[src/rtl/dm_sba_pkg.sv]
// Shared types for the system bus access engine: FSM states, sberror codes
// and sbaccess size encodings.
package dm_sba_pkg;

    typedef enum logic [2:0] {
        SBA_IDLE       = 3'd0,
        SBA_READ       = 3'd1,
        SBA_WRITE      = 3'd2,
        SBA_WAIT_READ  = 3'd3,
        SBA_WAIT_WRITE = 3'd4
    } sba_state_e;

    typedef enum logic [2:0] {
        SBERR_NONE    = 3'd0,
        SBERR_BADADDR = 3'd2,
        SBERR_ALIGN   = 3'd3,
        SBERR_SIZE    = 3'd4,
        SBERR_OTHER   = 3'd7
    } sberror_e;

    localparam logic [2:0] SBACCESS_8  = 3'd0;
    localparam logic [2:0] SBACCESS_16 = 3'd1;
    localparam logic [2:0] SBACCESS_32 = 3'd2;
    localparam logic [2:0] SBACCESS_64 = 3'd3;

    // Largest legal sbaccess for a given bus width (32 or 64 bits).
    function automatic logic [2:0] max_sbaccess(input int unsigned bus_width);
        return (bus_width == 64) ? SBACCESS_64 : SBACCESS_32;
    endfunction

endpackage

[src/rtl/dm_sba_if.sv]
// Debug module bus master port: request side plus single-beat response.
interface dm_sba_if #(
    parameter int unsigned BusWidth = 32
) ();
    logic                  req;
    logic                  we;
    logic [BusWidth-1:0]   addr;
    logic [BusWidth-1:0]   wdata;
    logic [BusWidth/8-1:0] be;
    logic                  gnt;
    logic                  r_valid;
    logic                  r_err;
    logic                  r_other_err;
    logic [BusWidth-1:0]   r_rdata;

    modport master (
        output req, we, addr, wdata, be,
        input  gnt, r_valid, r_err, r_other_err, r_rdata
    );

    modport slave (
        input  req, we, addr, wdata, be,
        output gnt, r_valid, r_err, r_other_err, r_rdata
    );
endinterface

[src/rtl/dm_sba.sv]
// System bus access engine: turns sbaddress/sbdata register events into single
// bus transfers, with lane alignment, access checks and auto-increment.
module dm_sba
    import dm_sba_pkg::*;
#(
    parameter int unsigned BusWidth       = 32,
    parameter bit          ReadByteEnable = 1'b1
) (
    input  logic                clk_i,
    input  logic                rst_ni,
    input  logic                dmactive_i,
    input  logic [BusWidth-1:0] sbaddress_i,
    input  logic                sbaddress_write_valid_i,
    input  logic                sbreadonaddr_i,
    output logic [BusWidth-1:0] sbaddress_o,
    input  logic                sbautoincrement_i,
    input  logic [2:0]          sbaccess_i,
    input  logic                sbreadondata_i,
    input  logic [BusWidth-1:0] sbdata_i,
    input  logic                sbdata_read_valid_i,
    input  logic                sbdata_write_valid_i,
    output logic [BusWidth-1:0] sbdata_o,
    output logic                sbdata_valid_o,
    output logic                sbbusy_o,
    output logic                sberror_valid_o,
    output logic [2:0]          sberror_o,
    dm_sba_if.master            bus
);

    localparam int unsigned BeWidth   = BusWidth / 8;
    localparam int unsigned OffWidth  = $clog2(BeWidth);
    localparam int unsigned PosWidth  = OffWidth + 2;
    localparam logic [2:0]  MaxAccess = max_sbaccess(BusWidth);

    sba_state_e            state_reg, state_next;
    logic [BusWidth-1:0]   addr_reg;
    logic [2:0]            acc_reg;
    logic [OffWidth-1:0]   off_reg;
    logic                  autoinc_reg;
    logic [BeWidth-1:0]    be_reg;
    logic [BusWidth-1:0]   wdata_reg;
    logic [BusWidth-1:0]   rdata_reg;
    logic                  rdata_valid_reg;
    sberror_e              err_reg;
    logic                  err_valid_reg;
    logic                  done_reg;

    logic                  in_idle;
    logic                  start_write;
    logic                  start_read;
    logic                  start_any;
    logic                  size_err;
    logic                  align_err;
    logic                  resp_accept;
    logic                  req_next;
    logic                  we_next;
    logic [BusWidth-1:0]   eff_addr;
    logic [BusWidth-1:0]   align_mask;
    logic [BusWidth-1:0]   start_wdata;
    logic [BusWidth-1:0]   rdata_shifted;
    logic [BusWidth-1:0]   rdata_mask;
    logic [OffWidth-1:0]   start_off;
    logic [PosWidth-1:0]   start_nbytes;
    logic [PosWidth-1:0]   acc_nbytes;
    logic [BeWidth-1:0]    start_be;

    // Start decode; a write wins over a coincident read.
    assign in_idle     = (state_reg == SBA_IDLE);
    assign start_write = in_idle && sbdata_write_valid_i;
    assign start_read  = in_idle && ((sbaddress_write_valid_i && sbreadonaddr_i) ||
                                     (sbdata_read_valid_i && sbreadondata_i));
    assign start_any   = start_write || start_read;

    // An address-triggered access must see the address being written this cycle.
    assign eff_addr     = sbaddress_write_valid_i ? sbaddress_i : addr_reg;
    assign align_mask   = (BusWidth'(1) << sbaccess_i) - BusWidth'(1);
    assign size_err     = (sbaccess_i > MaxAccess);
    assign align_err    = |(eff_addr & align_mask);
    assign start_off    = eff_addr[OffWidth-1:0];
    assign start_nbytes = PosWidth'(1) << sbaccess_i[1:0];
    assign start_wdata  = sbdata_i << {start_off, 3'b000};

    assign acc_nbytes    = PosWidth'(1) << acc_reg[1:0];
    assign rdata_shifted = bus.r_rdata >> {off_reg, 3'b000};

    genvar gi;
    generate
        for (gi = 0; gi < BeWidth; gi++) begin : g_lane
            localparam logic [PosWidth-1:0] Lane = PosWidth'(gi);
            assign start_be[gi] = (Lane >= PosWidth'(start_off)) &&
                                  (Lane <  PosWidth'(start_off) + start_nbytes);
            assign rdata_mask[8*gi +: 8] = {8{Lane < acc_nbytes}};
        end
    endgenerate

    assign resp_accept = ((state_reg == SBA_WAIT_READ) || (state_reg == SBA_WAIT_WRITE)) &&
                         bus.r_valid;

    always_comb begin
        state_next = state_reg;
        req_next   = 1'b0;
        we_next    = 1'b0;
        case (state_reg)
            SBA_IDLE: begin
                if (start_any && !size_err && !align_err) begin
                    state_next = start_write ? SBA_WRITE : SBA_READ;
                end
            end
            SBA_READ: begin
                req_next = 1'b1;
                if (bus.gnt) begin
                    state_next = SBA_WAIT_READ;
                end
            end
            SBA_WRITE: begin
                req_next = 1'b1;
                we_next  = 1'b1;
                if (bus.gnt) begin
                    state_next = SBA_WAIT_WRITE;
                end
            end
            SBA_WAIT_READ, SBA_WAIT_WRITE: begin
                if (bus.r_valid) begin
                    state_next = SBA_IDLE;
                end
            end
            default: state_next = SBA_IDLE;
        endcase
    end

    always_ff @(posedge clk_i) begin
        if (!rst_ni || !dmactive_i) begin
            state_reg       <= SBA_IDLE;
            addr_reg        <= '0;
            acc_reg         <= '0;
            off_reg         <= '0;
            autoinc_reg     <= 1'b0;
            be_reg          <= '0;
            wdata_reg       <= '0;
            rdata_reg       <= '0;
            rdata_valid_reg <= 1'b0;
            err_reg         <= SBERR_NONE;
            err_valid_reg   <= 1'b0;
            done_reg        <= 1'b0;
        end else begin
            state_reg       <= state_next;
            rdata_valid_reg <= 1'b0;
            err_valid_reg   <= 1'b0;
            err_reg         <= SBERR_NONE;
            done_reg        <= resp_accept;

            if (in_idle && sbaddress_write_valid_i) begin
                addr_reg <= sbaddress_i;
            end

            // Size and lane setup are frozen here so later CSR changes cannot
            // disturb the transfer in flight.
            if (start_any) begin
                if (size_err) begin
                    err_valid_reg <= 1'b1;
                    err_reg       <= SBERR_SIZE;
                end else if (align_err) begin
                    err_valid_reg <= 1'b1;
                    err_reg       <= SBERR_ALIGN;
                end else begin
                    acc_reg     <= sbaccess_i;
                    off_reg     <= start_off;
                    autoinc_reg <= sbautoincrement_i;
                    wdata_reg   <= start_wdata;
                    be_reg      <= (start_write || ReadByteEnable) ? start_be : '1;
                end
            end

            if (resp_accept) begin
                if (bus.r_other_err) begin
                    err_valid_reg <= 1'b1;
                    err_reg       <= SBERR_OTHER;
                end else if (bus.r_err) begin
                    err_valid_reg <= 1'b1;
                    err_reg       <= SBERR_BADADDR;
                end else begin
                    if (state_reg == SBA_WAIT_READ) begin
                        rdata_reg       <= rdata_shifted & rdata_mask;
                        rdata_valid_reg <= 1'b1;
                    end
                    if (autoinc_reg) begin
                        addr_reg <= addr_reg + (BusWidth'(1) << acc_reg);
                    end
                end
            end
        end
    end

    assign bus.req   = req_next;
    assign bus.we    = we_next;
    assign bus.addr  = addr_reg;
    assign bus.wdata = wdata_reg;
    assign bus.be    = be_reg;

    // Busy stays up through the cycle that delivers the result strobe.
    assign sbbusy_o        = !in_idle || done_reg;
    assign sbaddress_o     = addr_reg;
    assign sbdata_o        = rdata_reg;
    assign sbdata_valid_o  = rdata_valid_reg;
    assign sberror_valid_o = err_valid_reg;
    assign sberror_o       = err_reg;

endmodule

[src/flat_wrapper.sv]
// flat-port wrapper written by rule: the top's interface ports become plain ports
module dm_sba_flat import dm_sba_pkg::*;
#(
    parameter int unsigned BusWidth       = 32,
    parameter bit          ReadByteEnable = 1'b1
)
  (clk_i, rst_ni, dmactive_i, sbaddress_i, sbaddress_write_valid_i, sbreadonaddr_i, sbaddress_o, sbautoincrement_i, sbaccess_i, sbreadondata_i, sbdata_i, sbdata_read_valid_i, sbdata_write_valid_i, sbdata_o, sbdata_valid_o, sbbusy_o, sberror_valid_o, sberror_o, bus_req, bus_we, bus_addr, bus_wdata, bus_be, bus_gnt, bus_r_valid, bus_r_err, bus_r_other_err, bus_r_rdata);
  dm_sba_if #(.BusWidth(BusWidth)) bus_i ();
  input  logic clk_i;
  input  logic rst_ni;
  input  logic dmactive_i;
  input  logic [BusWidth-1:0] sbaddress_i;
  input  logic sbaddress_write_valid_i;
  input  logic sbreadonaddr_i;
  output logic [BusWidth-1:0] sbaddress_o;
  input  logic sbautoincrement_i;
  input  logic [2:0] sbaccess_i;
  input  logic sbreadondata_i;
  input  logic [BusWidth-1:0] sbdata_i;
  input  logic sbdata_read_valid_i;
  input  logic sbdata_write_valid_i;
  output logic [BusWidth-1:0] sbdata_o;
  output logic sbdata_valid_o;
  output logic sbbusy_o;
  output logic sberror_valid_o;
  output logic [2:0] sberror_o;
  output wire logic [$bits(bus_i.req)-1:0] bus_req;
  output wire logic [$bits(bus_i.we)-1:0] bus_we;
  output wire logic [$bits(bus_i.addr)-1:0] bus_addr;
  output wire logic [$bits(bus_i.wdata)-1:0] bus_wdata;
  output wire logic [$bits(bus_i.be)-1:0] bus_be;
  input wire logic [$bits(bus_i.gnt)-1:0] bus_gnt;
  input wire logic [$bits(bus_i.r_valid)-1:0] bus_r_valid;
  input wire logic [$bits(bus_i.r_err)-1:0] bus_r_err;
  input wire logic [$bits(bus_i.r_other_err)-1:0] bus_r_other_err;
  input wire logic [$bits(bus_i.r_rdata)-1:0] bus_r_rdata;
  assign bus_req = bus_i.req;
  assign bus_we = bus_i.we;
  assign bus_addr = bus_i.addr;
  assign bus_wdata = bus_i.wdata;
  assign bus_be = bus_i.be;
  assign bus_i.gnt = bus_gnt;
  assign bus_i.r_valid = bus_r_valid;
  assign bus_i.r_err = bus_r_err;
  assign bus_i.r_other_err = bus_r_other_err;
  assign bus_i.r_rdata = bus_r_rdata;
  dm_sba #(.BusWidth(BusWidth), .ReadByteEnable(ReadByteEnable)) u_core (.clk_i(clk_i), .rst_ni(rst_ni), .dmactive_i(dmactive_i), .sbaddress_i(sbaddress_i), .sbaddress_write_valid_i(sbaddress_write_valid_i), .sbreadonaddr_i(sbreadonaddr_i), .sbaddress_o(sbaddress_o), .sbautoincrement_i(sbautoincrement_i), .sbaccess_i(sbaccess_i), .sbreadondata_i(sbreadondata_i), .sbdata_i(sbdata_i), .sbdata_read_valid_i(sbdata_read_valid_i), .sbdata_write_valid_i(sbdata_write_valid_i), .sbdata_o(sbdata_o), .sbdata_valid_o(sbdata_valid_o), .sbbusy_o(sbbusy_o), .sberror_valid_o(sberror_valid_o), .sberror_o(sberror_o), .bus(bus_i));
endmodule
[config.mk]
export PLATFORM = asap7
export DESIGN_NAME = dm_sba_flat
export DESIGN_NICKNAME = d
export VERILOG_FILES = /design/src/rtl/dm_sba_pkg.sv /design/src/rtl/dm_sba_if.sv /design/src/rtl/dm_sba.sv /design/src/flat_wrapper.sv
export SDC_FILE = /design/constraint.sdc
export NUM_CORES = 1
export LEC_CHECK = 0
export BUFFER_PORTS_ARGS = -buffer_cell BUFx4_ASAP7_75t_R
export CAP_MARGIN = 10
export CORE_UTILIZATION = 48
export CORNER = BC
export DETAILED_ROUTE_END_ITERATION = 7
export PLACE_DENSITY = 0.79
export SKIP_CTS_REPAIR_TIMING = 1
export SLEW_MARGIN = 5
export SYNTH_ARGS = -nofsm -noshare
export SYNTH_HDL_FRONTEND = slang
export SYNTH_SLANG_ARGS = --single-unit
[constraint.sdc]
# times in ps, capacitances in fF
create_clock -name clk_i -period 280 [get_ports clk_i]
set_input_delay 14 -clock clk_i [delete_from_list [all_inputs] [get_ports clk_i]]
set_output_delay 14 -clock clk_i [all_outputs]
set_load 2 [all_outputs]
* Word-level counts from Yosys, hierarchy flattened
Cells that the tools add are included.
** Word-level totals
- Bits in registers :: 115
- Bits of input ports :: 112
- Output and inout bits :: 140
- Logic and storage cells :: 104
** Cells by class
- Add/subtract/negate cells :: 3
- Magnitude comparators :: 12
- Equality and inequality tests :: 8
- Shift operators :: 6
- Muxes and demuxes :: 27
- Bitwise gates (word level) :: 7
- Reductions and logical operators :: 29
** Operator list (count)
- 32-bit 2-to-1 mux :: 6
- 32-bit AND :: 2
- 1-bit by 3-bit left shift with 32-bit output, first input constant :: 2
- 32-bit adder :: 1
- 32-bit OR reduction :: 1
- 32-bit by 5-bit left shift with 32-bit output :: 1
- 32-bit by 5-bit right shift with 32-bit output :: 1
- 32-bit by 2-bit subtractor with 32-bit output, second input constant :: 1
- 3-bit 2-to-1 mux :: 9
- 1-bit by 4-bit < comparator with 1-bit output, first input constant :: 4
- 2-bit by 4-bit < comparator with 1-bit output, first input constant :: 4
- 3-bit case mux with 4 select lines :: 1
- 1-bit logical AND :: 11
- 1-bit 2-to-1 mux :: 9
- 2-bit != test, second input constant :: 4
- 4-bit AND reduction :: 2
- 1-bit by 2-bit left shift with 4-bit output, first input constant :: 2
- 3-bit by 2-bit == test with 1-bit output, second input constant :: 2
- 1-bit logical NOT :: 5
- 1-bit logical OR :: 5
- 1-bit inverter :: 5
- 2-bit by 4-bit adder with 4-bit output :: 1
- 1-bit by 2-bit >= comparator with 1-bit output, first input constant :: 2
- 2-bit 2-to-1 mux :: 2
- other kinds (8) :: 9

* Longest topological paths before layout
Gate-level depths: netlist (run 1).
- Depth in word-level cells :: 10
- Gate-level depth with buffers :: 14
- Depth with buffers taken out :: 11

* Least setup slack after synthesis (run 1)
No wires, ideal clock.
- Kind :: register to register
- Start :: register u_core.acc_reg[0]
- End :: register u_core.addr_reg[13] (netlist: u_core.bus.addr[13])
- Library setup time :: 7.8 ps
- Data arrival time :: 316.2 ps
- Data required time :: 272.2 ps
- Slack :: -44.0 ps
- Stages on the path, launching flop included :: 15
- Buffers on the path :: 3
- Period minus slack after synthesis :: 324.0 ps
- Path through :: DFFHQNx1 BUFx3 BUFx2 AND3x1 NAND2x1 FAx1 INVx1 OA21x2 OA22x2 AO32x1 AO21x1 BUFx2 OR4x1 AND4x1 AO21x1
** On the way
- Word-level cells in the longest chain between the ends :: 6
** RTL lines
- from (decl) :: RTL line dm_sba.sv:37 : logic [2:0] acc_reg;
- from (signal assigned) :: RTL line dm_sba.sv:166 : acc_reg <= sbaccess_i;
- 1-bit by 3-bit left shift with 32-bit output :: RTL line dm_sba.sv:187 : addr_reg <= addr_reg + (BusWidth'(1) << acc_reg);
- 32-bit adder :: RTL line dm_sba.sv:187
- 32-bit 2-to-1 mux :: RTL line dm_sba.sv:186 : if (autoinc_reg) begin
- 32-bit 2-to-1 mux :: RTL line dm_sba.sv:178 : end else if (bus.r_err) begin
- 32-bit 2-to-1 mux :: RTL line dm_sba.sv:175 : if (bus.r_other_err) begin
- 32-bit 2-to-1 mux :: RTL line dm_sba.sv:174 : if (resp_accept) begin
- to (signal assigned) :: RTL line dm_sba.sv:153 : addr_reg <= sbaddress_i;
- to (signal assigned) :: RTL line dm_sba.sv:187
- to (decl) :: RTL line dm_sba.sv:36 : logic [BusWidth-1:0] addr_reg;
No other way between the ends.
A chain may end at the register's enable or synchronous reset.

* Worst setup path in the final report (run 1)
- Start :: register u_core.acc_reg[1]
- End :: register u_core.addr_reg[25] (netlist: u_core.bus.addr[25])
Same word-level chain as after synthesis.

==> summary.md, run 1 <==
| Metric | Value |
|---|---|
| Status | finished with violations |
| Failing checks | negative setup slack |
| Max-slew violations | 0 |
| Area of the multi-input gates | 60.9 um^2 |
| Reg2reg path depth | 11 |
| Max_cap viols | 0 |
| Power Total | just over 2 mW |
| CTS H-tree lvls | 4 |
| Worst Setup Path Type | flop to flop |
| Slew of the pin with the lowest slew margin | 104 ps |
| Starting density of the core | 0.484 |
| Syn Area/Cell | between 0.1 and 0.15 um^2 |
| M2 wire length | between 1 and 1.5 mm |
| Sink count of the clock tree | roughly 120 |
| Most frequent cells in the layout | BUFx4 (252), INVx1 (125), BUFx2 (124) |
| Reg2reg setup slack | -3 ps |
| Largest net degree at the start of global routing | 56 |
| Root buf cell | BUFx4 |
| Die X | roughly 17 um |
| DRT iter0 DRCs | 231 |
| Final period util | 1.01 |
| CP Cell Sequence | INVx1 -> OR3x1 -> FAx1 -> INVx1 -> OA21x2 -> OA22x2 -> AO32x1 -> AOI21x1 -> AND4x1 -> AO32x1 -> OA21x2 |
| Post-Synthesis Cells | 950 |
| Overall routing resource usage | 0.117 |
| Switching Fraction | 0.239 |
| Maximum fanout along the worst path | 8 |
| CP Capture Point | u_core.bus.addr[25] |
| Pwr Density | about 14000 mW/mm^2 |
| Worst min path class | input pin to flop |
| M3 wire len | 1.40 mm |
| Final ANT Viol Nets | 0 |
| Seq/Total Area, Yosys | 0.313 |
| Total CTS buffers | 17 |
| Synth top area share | 0.313 |
| # fillers | ~1.1k |
| Comb pwr share | 0.205 |
| Nets | approximately 1.4k |
| Ys Warns | 1 |
| Post-synth top area cell | DFFHQNx1 |
| Post-route insts no fill | 1403 |
| Fmax | 3530 MHz |
| Die Y | between 15 and 20 um |
| Vias/cell | approximately 7 |
| Place WS | -4.28 ps |
| Area added between synthesis and finish | 38.2% |
| Io pins | 252 |
| Syn_nets | 1063 |
| Sequential Power Share | 0.321 |
| Worst Path Required | between 300 and 400 ps |
| Clk Latency, worst-skew pair | 62 ps |
| First-pass GRT wire length | around 4.3 mm |
| Delay of the slowest critical-path stage | between 40 and 50 ps |
| Placement Rows | 55 |
| Placed Cells | approximately 1.2k |
| Storage element area | approximately 34 um^2 |
| GP Congestion | slightly below 0.6 |
| Core area | ~220 um^2 |
| Crit. End Element | flop |
| Layout Skew | 4.62 ps |
| Yosys cell types | 35 |
| Aggregate negative setup slack | -11.6 ps |
| R2r endpoint | u_core.bus.addr[25] |
| Gr ovfl total | 0 |
| Detailed placer's ending HPWL | roughly 2.1 mm |
| VDD IR max | between 6 and 7 mV |
| N_diodes | 0 |
| RSZ-0062 raised after global routing | true |
| Routed WL | 2.96 mm |
| M4 wire len | between 300 and 400 um |
| P_int | 1.56 mW |
| Top cells by area, synth | DFFHQNx1 (31%), AO21x1 (9.2%), AND2x2 (9.1%) |
| Post-DR wirelength/cell | approximately 2.1 um |
| Worst setup SP type | flop |
| Port Buffer Count | between 200 and 300 |
| Rel. slew slack | 0.676 |
| Vias in the first global route | between 8k and 9k |
| Flops & latches, synth | 115 |
| Full die area | 287 um^2 |
| CP arrival | 336 ps |
| Clock Pin Slew Worst Setup and Hold Paths | ~11 ps |
| Clk network pwr share | 0.473 |
| Leak Pwr | roughly 110 nW |
| DR pass1 iterations | 4 |
| Slowest stage cell on the critical path | DFFHQNx1 |
| Final WS setup | -3.41 ps |
| Via count | ~10k |
| Final setup violation count | 6 |
| Final Hold Viols | 0 |
| Most common cell after layout, fill and taps aside | BUFx4 |
| Share of cells above drive strength 1 | 0.538 |
| Min Tclk post-route | approximately 280 ps |
| CTS tree | built |
| P_sw | around 490 uW |
| CP Launch Point | u_core.acc_reg[1] |
| Netlist Area Pre-Place | 107 um^2 |
| Worst-case clock buffer depth | 2 |
| Drt drc | 0 |
| Worst reg2reg path startpoint | u_core.acc_reg[1] |
## per-layer routing
metal	GRT usage	share of wire	vias up
M7	0	0	-
M6	0	0	0
M5	0.0446	0.050	0
M4	0.0576	0.12	186
M3	0.219	0.47	742
M2	0.255	0.35	5208
M1	-	-	3917
## synthesized netlist by cell type
master,n
AO33x2,1
OA211x2,44
AOI21x1,7
AND2x2,111
OR5x1,5
BUFx4f,1
OA21x2,49
BUFx2,90
OA22x2,2
OAI21x1,6
AND3x1,34
AO32x1,40
NOR3x1,1
OR4x1,10
AO221x1,10
OA31x2,3
AO21x2,1
DFFHQNx1,115
XOR2x2,4
INVx1,125
BUFx6f,1
AND3x2,1
OAI22x1,3
OR2x2,27
AND5x1,6
XNOR2x2,6
NAND2x1,30
AO22x1,17
AND4x1,8
AOI211x1,1
AO21x1,113
FAx1,1
NOR2x1,24
BUFx3,7
OR3x1,46
## power groups by stage
stage | Sequential [mW] | Combinational [mW] | Clock (mW)
2_1_floorplan | 0.678 | 0.264 | 0
3_3_place_gp | 0.680 | 0.382 | 0
3_5_place_dp | 0.680 | 0.384 | 0
4_1_cts | 0.661 | 0.385 | 0.977
5_1_grt | 0.662 | 0.438 | 0.999
6_report | 0.661 | 0.422 | 0.973
## how the worst min path moves through the flow
stage | depth (start not counted) | to | from
floorplan | 1 | u_core.sberror_o[0] | bus_r_other_err
global placement | 2 | u_core.sberror_o[2] | bus_r_other_err
detailed placement | 2 | u_core.sberror_o[0] | bus_r_other_err
CTS | 2 | u_core.sberror_o[0] | bus_r_other_err
global route | 5 | u_core.bus.wdata[5] | sbdata_i[5]
finish | 5 | u_core.bus.addr[24] | sbaddress_i[24]
## final cells by class
type                       instances  area share
inverter                         125      0.0369
tap                              110      0.0217
clock inverter                     4     0.00266
multi-input combinational        611       0.411
clock buffer                      27      0.0441
timing repair buffer             411       0.257
sequential                       115       0.226
## cell families (layout without fill, tap and decap cells)
family / count (synthesis) / in the layout / share of synthesized area
AOI/OAI and AO/OA: 297 / 297 / 0.296
xor gates and xnor gates: 10 / 10 / 0.0150
adders and majority gates: 1 / 1 / 0.00191
buffers and inverters: 224 / 567 / 0.120
DFF: 115 / 115 / 0.313
and+or+nand+nor: 303 / 303 / 0.254
## through the flow
step / hold slack [ps] / area [um^2] / util
finish: 3.52 / 148 / 0.669
global route: 0.580 / 148 / 0.669
CTS: -29.0 / 139 / 0.628
detailed placement: 36.9 / 132 / 0.597
global placement: 37.5 / 132 / 0.597
floorplan: 17.6 / 108 / -
## worst max-delay path, delay by kind of cell, from the launching register on
| family | cells | cell delay (ps) |
|---|---|---|
| AO/OA/AOI/OAI | 6 | 126 |
| adder cells (fa/ha/maj) | 1 | 20 |
| buffers and inverters | 2 | 26 |
| flip-flops | 1 | 46 |
| AND/OR/NAND/NOR | 2 | 52 |
Note: power is estimated with default switching activity, not from simulation.
==> inputs of run 2 (changes only) <==
--- a/config.mk
+++ b/config.mk
@@ -7,10 +7,13 @@
 export LEC_CHECK = 0
 export BUFFER_PORTS_ARGS = -buffer_cell BUFx4_ASAP7_75t_R
 export CAP_MARGIN = 10
-export CORE_UTILIZATION = 48
+export CELL_PAD_IN_SITES_DETAIL_PLACEMENT = 0
+export CELL_PAD_IN_SITES_GLOBAL_PLACEMENT = 1
+export CORE_UTILIZATION = 37
 export CORNER = BC
+export CTS_BUF_LIST = BUFx2_ASAP7_75t_R
 export DETAILED_ROUTE_END_ITERATION = 7
-export PLACE_DENSITY = 0.79
+export PLACE_DENSITY_LB_ADDON = 0.1
 export SKIP_CTS_REPAIR_TIMING = 1
 export SLEW_MARGIN = 5
 export SYNTH_ARGS = -nofsm -noshare
==> run 2 against run 1 <==
Largest cell class unchanged. The flow still finishes with violations (negative setup slack). Critical endpoint unchanged. Sequential share of layout area rose by 0.33 points. Count of clock-buffer cells in the layout fell by 8. Via count fell by 1.4%. Setup slack improved by 0.47 ps. Design area fell by 1.5%. Register-to-register slack barely moved.
==> summary.md, run 2 (same netlist as run 1, synthesis figures left out) <==
| Metric | Value |
|---|---|
| Failing checks | negative setup slack |
| # fillers | 1638 (+47%) |
| Place WS | -5.08 ps (-0.797 ps) |
| Die Y | 19.0 um (+12%) |
| Maximum fanout along the worst path | 7 (-1) |
| Vias/cell | 6.89 (-3.9%) |
| Overall routing resource usage | 0.0999 (-0.0169) |
| Final WS setup | -2.94 ps (+0.474 ps) |
| Fmax | 3530 MHz (+0.17%) |
| Rel. slew slack | 0.733 (+0.0568) |
| First-pass GRT wire length | 4.57 mm (+5.8%) |
| Worst reg2reg path startpoint | u_core.acc_reg[0] |
| Aggregate negative setup slack | -7.86 ps (+3.69 ps) |
| Slew of the pin with the lowest slew margin | 85.5 ps (-18.2 ps) |
| DR pass1 iterations | 4 (unchanged) |
| CP Launch Point | u_core.acc_reg[0] |
| DRT iter0 DRCs | 213 (-7.8%) |
| Vias in the first global route | 8621 (-2.6%) |
| Placed Area | 133 um^2 (+0.46%) |
| CP Capture Point | u_core.bus.addr[25] |
| Final period util | 1.01 (-0.00169) |
| Share of cells above drive strength 1 | 0.544 (+0.00698) |
| Largest net degree at the start of global routing | 53 (-5.4%) |
| Gr ovfl total | 0 (unchanged) |
| Leak Pwr | 103 nW (-3.4%) |
| Die X | 19.0 um (+12%) |
| Post-route insts no fill | 1439 (+2.6%) |
| Starting density of the core | 0.377 (-0.107) |
| N_diodes | 0 (unchanged) |
| Pwr Density | 10300 mW/mm^2 (-26%) |
| CTS H-tree lvls | 4 (unchanged) |
| Via count | 9910 (-1.4%) |
| Final ANT Viol Nets | 0 (unchanged) |
| Worst Setup Path Type | flop to flop |
| Area added between synthesis and finish | 36.2% |
| Most common cell after layout, fill and taps aside | BUFx4 |
| Reg2reg setup slack | -3 ps (about the same) |
| Layout Skew | 5.76 ps (+1.14 ps) |
| Placement Rows | 62 (+13%) |
| Crit. End Element | flop |
| Worst-case clock buffer depth | 2 (unchanged) |
| Max_cap viols | 0 (unchanged) |
| Clock Pin Slew Worst Setup and Hold Paths | 27 ps (+16 ps) |
| Sink count of the clock tree | 115 (unchanged) |
| Drt drc | 0 (unchanged) |
| Worst setup SP type | flop |
| CTS tree | built |
| Worst min path class | input pin to flop |
| Routed WL | 3.11 mm (+5.0%) |
| Final Hold Viols | 0 (unchanged) |
| Status | finished with violations |
| Min Tclk post-route | 283 ps (-0.474 ps) |
| Port Buffer Count | 251 (unchanged) |
| RSZ-0062 raised after global routing | true |
| Most frequent cells in the layout | BUFx4 (251), BUFx2 (159), INVx1 (125) |
| Core area | 284 um^2 (+28%) |
| Full die area | 362 um^2 (+26%) |
| Post-DR wirelength/cell | 2.16 um (+2.4%) |
| Area of the multi-input gates | 60.9 um^2 (about the same) |
| Placed Cells | 1265 (+1.4%) |
| GP Congestion | 0.562 (-4.8%) |
| VDD IR max | 2.90 mV (-53%) |
| Root buf cell | BUFx2 |
| Clk Latency, worst-skew pair | 61 ps (-2 ps) |
| Final setup violation count | 4 (-2) |
| Worst Path Required | 332 ps (about the same) |
| Max-slew violations | 0 (unchanged) |
| Power Total | 1.51 mW (-27%) |
| Reg2reg path depth | 11 (unchanged) |
| Detailed placer's ending HPWL | 2.26 mm (+6.9%) |
| Total CTS buffers | 17 (unchanged) |
| R2r endpoint | u_core.bus.addr[25] |
| Nets | 1415 (+1.5%) |
| Storage element area | 33.5 um^2 (unchanged) |
| CP arrival | 335 ps (about the same) |
| Io pins | 252 (unchanged) |
| Final instance area | 146 um^2 (-1.5%) |
## run 2: changes by cell type in the layout (fill, tap and decap cells not counted), sizes merged
| cell | previous run | this run |
|---|---|---|
| BUF | 438 | 451 |
| INV | 129 | 138 |
## run 2: worst min-delay path by stage
stage / start / endpoint / slack, ps / depth (start not counted)
after floorplan: bus_r_other_err / u_core.sberror_o[0] / 18 / 1
after global placement: bus_r_other_err / u_core.sberror_o[2] / 37 / 2
after global routing: sbdata_i[11] / u_core.bus.wdata[19] / 0.4 / 4
final: bus_r_valid / u_core.done_reg / 4 / 4
after CTS: bus_r_rdata[31] / u_core.sbdata_o[31] / -31 / 2
after detailed placement: bus_r_other_err / u_core.sberror_o[0] / 37 / 2
## run 2: worst max-delay path, stage by stage (launching register included)
cell	delay, ps
DFFHQNx1	50
AND3x4	25
NAND2x2	8
FAx1	21
INVx1	14
OA21x2	19
OA22x2	19
AO32x1	29
AOI21x1	25
AND4x1	27
AO32x1	19
OA21x2	16
## run 2: metal layers
layer  part of all wire  routed length (um)  vias to the layer above  global-route usage
M4                0.082                 254                      152              0.0356
M3                 0.45                1410                      564               0.181
M2                 0.43                1320                     5234               0.244
M7                    0                   0                        -                   0
M5                0.040                 124                        0              0.0312
M1                    -                   -                     3960                   -
M6                    0                   0                        0                   0
## run 2: through the flow
| step | utilization | hold slack [ps] |
|---|---|---|
| after floorplan | - | 17.6 |
| after global placement | 0.467 | 37.4 |
| after detailed placement | 0.467 | 37.5 |
| after CTS | 0.477 | -30.8 |
| after global routing | 0.514 | 0.361 |
| final | 0.514 | 3.92 |
## run 2: final cells by class
cell class / instances / area share
clock inverters: 13 / 0.00879
inverters: 125 / 0.0375
multi-input cells: 611 / 0.418
clock buffers: 19 / 0.00949
repair buffers: 432 / 0.272
flip-flops and latches: 115 / 0.230
well taps: 124 / 0.0248
## run 2: report_power, final
| part | switching (mW) | internal [mW] |
|---|---|---|
| Clock | 0.295 | 0.128 |
| Combinational | 0.185 | 0.246 |
| Sequential | 0.0131 | 0.642 |
==> inputs of run 3 (changes only) <==
--- a/config.mk
+++ b/config.mk
@@ -9,11 +9,12 @@
 export CAP_MARGIN = 10
 export CELL_PAD_IN_SITES_DETAIL_PLACEMENT = 0
 export CELL_PAD_IN_SITES_GLOBAL_PLACEMENT = 1
-export CORE_UTILIZATION = 37
+export CORE_UTILIZATION = 41
 export CORNER = BC
 export CTS_BUF_LIST = BUFx2_ASAP7_75t_R
 export DETAILED_ROUTE_END_ITERATION = 7
 export PLACE_DENSITY_LB_ADDON = 0.1
+export SETUP_SLACK_MARGIN = 20.0
 export SKIP_CTS_REPAIR_TIMING = 1
 export SLEW_MARGIN = 5
 export SYNTH_ARGS = -nofsm -noshare
==> constraint.sdc (replaced) <==
# times in ps, capacitances in fF
create_clock -name clk_i -period 320 [get_ports clk_i]
set_input_delay 16 -clock clk_i [delete_from_list [all_inputs] [get_ports clk_i]]
set_output_delay 16 -clock clk_i [all_outputs]
set_load 2 [all_outputs]
==> run 3 against run 2 <==
The flow now finishes without violations. Design area fell by 2.4%. Die area down 8.8%. Non-clock buffer count is 37 lower. Wire length down 3.5%. Via count shrank 0.79%. Clock skew up 0.34 ps. Sequential cell count unchanged. Maximum frequency shrank 2.2%. Largest power group unchanged. Highest routed layer unchanged.
==> summary.md, run 3 (same netlist as run 1, synthesis figures left out) <==
| Metric | Value |
|---|---|
| Final period util | 0.904 (-0.106) |
| Most frequent cells in the layout | BUFx4 (251), BUFx2 (136), INVx1 (125) |
| N_diodes | 0 (unchanged) |
| Leak Pwr | 99.6 nW (-3.3%) |
| First-pass GRT wire length | 4.44 mm (-2.8%) |
| DRT iter0 DRCs | 246 (+15%) |
| Layout Skew | 6.10 ps (+0.341 ps) |
| # fillers | 1525 (-6.9%) |
| Core area | 256 um^2 (-9.7%) |
| Status | finished, final reports clean |
| Die X | 18.2 um (-4.5%) |
| Port Buffer Count | 251 (unchanged) |
| Most common cell after layout, fill and taps aside | BUFx4 |
| Post-DR wirelength/cell | 2.15 um (-0.54%) |
| Total CTS buffers | 17 (unchanged) |
| Routed WL | 3.00 mm (-3.5%) |
| GP Congestion | 0.557 (-0.77%) |
| Via count | 9832 (-0.79%) |
| VDD IR max | 3.57 mV (+23%) |
| Overall routing resource usage | 0.106 (+0.00620) |
| Gr ovfl total | 0 (unchanged) |
| Reg2reg path depth | 11 (unchanged) |
| Nets | 1378 (-2.6%) |
| Fin Hold WS | 4.02 ps (+0.105 ps) |
| Aggregate negative setup slack | 0 ps (+7.86 ps) |
| Full die area | 330 um^2 (-8.8%) |
| CTS tree | built |
| Maximum fanout along the worst path | 7 (unchanged) |
| Hold path depth | 4 (unchanged) |
| Worst Setup Path Type | flop to flop |
| Post-layout util | 0.556 (+0.0417) |
| Max_cap viols | 0 (unchanged) |
| CTS H-tree lvls | 4 (unchanged) |
| Placement Rows | 59 (-4.8%) |
| Final ANT Viol Nets | 0 (unchanged) |
| Drt drc | 0 (unchanged) |
| Starting density of the core | 0.418 (+0.0405) |
| Share of cells above drive strength 1 | 0.532 (-0.0124) |
| Vias/cell | 7.04 (+2.3%) |
| CP arrival | 342 ps (+7 ps) |
| Die Y | 18.2 um (-4.5%) |
| Sink count of the clock tree | 115 (unchanged) |
| Area added between synthesis and finish | 33.0% |
| Clock Pin Slew Worst Setup and Hold Paths | 27 ps (about the same) |
| Detailed placer's ending HPWL | 2.16 mm (-4.7%) |
| Final setup violation count | 0 (-4) |
| Slew of the pin with the lowest slew margin | 118 ps (+32.2 ps) |
| Vias in the first global route | 8636 (+0.17%) |
| DR pass1 iterations | 4 (unchanged) |
| Worst min path class | input pin to flop |
| Crit. End Element | flop |
| Worst Path Required | 373 ps (+41 ps) |
| Worst setup SP type | flop |
| Max-slew violations | 0 (unchanged) |
| Io pins | 252 (unchanged) |
| Min Tclk post-route | 289 ps (+6.40 ps) |
| Fmax | 3460 MHz (-2.2%) |
| RSZ-0062 raised after global routing | false |
| Rel. slew slack | 0.632 (-0.101) |
| Worst-case clock buffer depth | 2 (unchanged) |
| Root buf cell | BUFx2 |
| Largest net degree at the start of global routing | 70 (+32%) |
| Clk Latency, worst-skew pair | 62 ps (about the same) |
| Final Hold Viols | 0 (unchanged) |
| Pwr Density | 8980 mW/mm^2 (-13%) |
run 3: cell count changes in the layout (fill, tap and decap cells not counted):
| cell | change |
|---|---|
| INVx4 | +1 |
| AO32x1 | -1 |
| AND2x2 | +1 |
| BUFx2 | -23 |
| INVx2 | +5 |
| AO32x2 | +1 |
| AND2x4 | -1 |
| BUFx6f | -1 |
| INVx6 | -3 |
| INVx5 | -2 |
| BUFx3 | -14 |
run 3: worst paths after layout:
path,startpoint,end,slack (ps)
max,u_core.acc_reg[1],u_core.bus.addr[29],31
min,sbaddress_i[16],u_core.bus.addr[16],4
max reg2reg,u_core.acc_reg[1],u_core.bus.addr[29],31
min reg2reg,u_core.sbdata_o[21],u_core.sbdata_o[21],46
run 3: final cells by class:
type / count / area [um^2] / share of cell area
multi-input cells: 611 / 60.9 / 0.427
repair buffers: 395 / 36.7 / 0.258
flip-flops and latches: 115 / 33.5 / 0.235
inverters: 125 / 5.47 / 0.0384
well taps: 118 / 3.44 / 0.0242
clock buffers: 18 / 1.31 / 0.00921
clock inverters: 14 / 1.11 / 0.00778
run 3: per-stage QoR:
stage | setup slack (ps) | area [um^2] | cells | total power, mW
floorplan | 22.7 | 107 | 950 | 0.824
global placement | 24.3 | 131 | 1243 | 0.930
detailed placement | 19.2 | 131 | 1243 | 0.930
CTS | 22.1 | 134 | 1275 | 1.25
global route | 20.3 | 142 | 1396 | 1.32
finish | 30.7 | 142 | 1396 | 1.28
run 3: layer usage:
metal  vias to the layer above  part of all wire  global-route usage  wire length [um]
M2                        5176              0.40               0.252              1200
M7                           -                 0                   0                 0
M1                        3886                 -                   -                 -
M3                         614              0.45               0.195              1360
M4                         156              0.10              0.0431               308
M6                           0                 0                   0                 0
M5                           0             0.042              0.0323               127
run 3: power by group:
group          internal, mW  switching, mW  total (mW)
sequential            0.561         0.0147       0.576
combinational         0.206          0.155       0.361
clock                0.0999          0.243       0.343
total                 0.867          0.412        1.28
run 3: critical path, stage by stage (launching register included):
cell and delay (ps):
DFFHQNx1 49, INVx1 12, OR3x1 27, FAx1 23, INVx1 15, OA21x2 19, OA22x2 19, AO32x2 29
AOI21x1 25, AND4x1 28, AO32x1 18, OA21x2 16
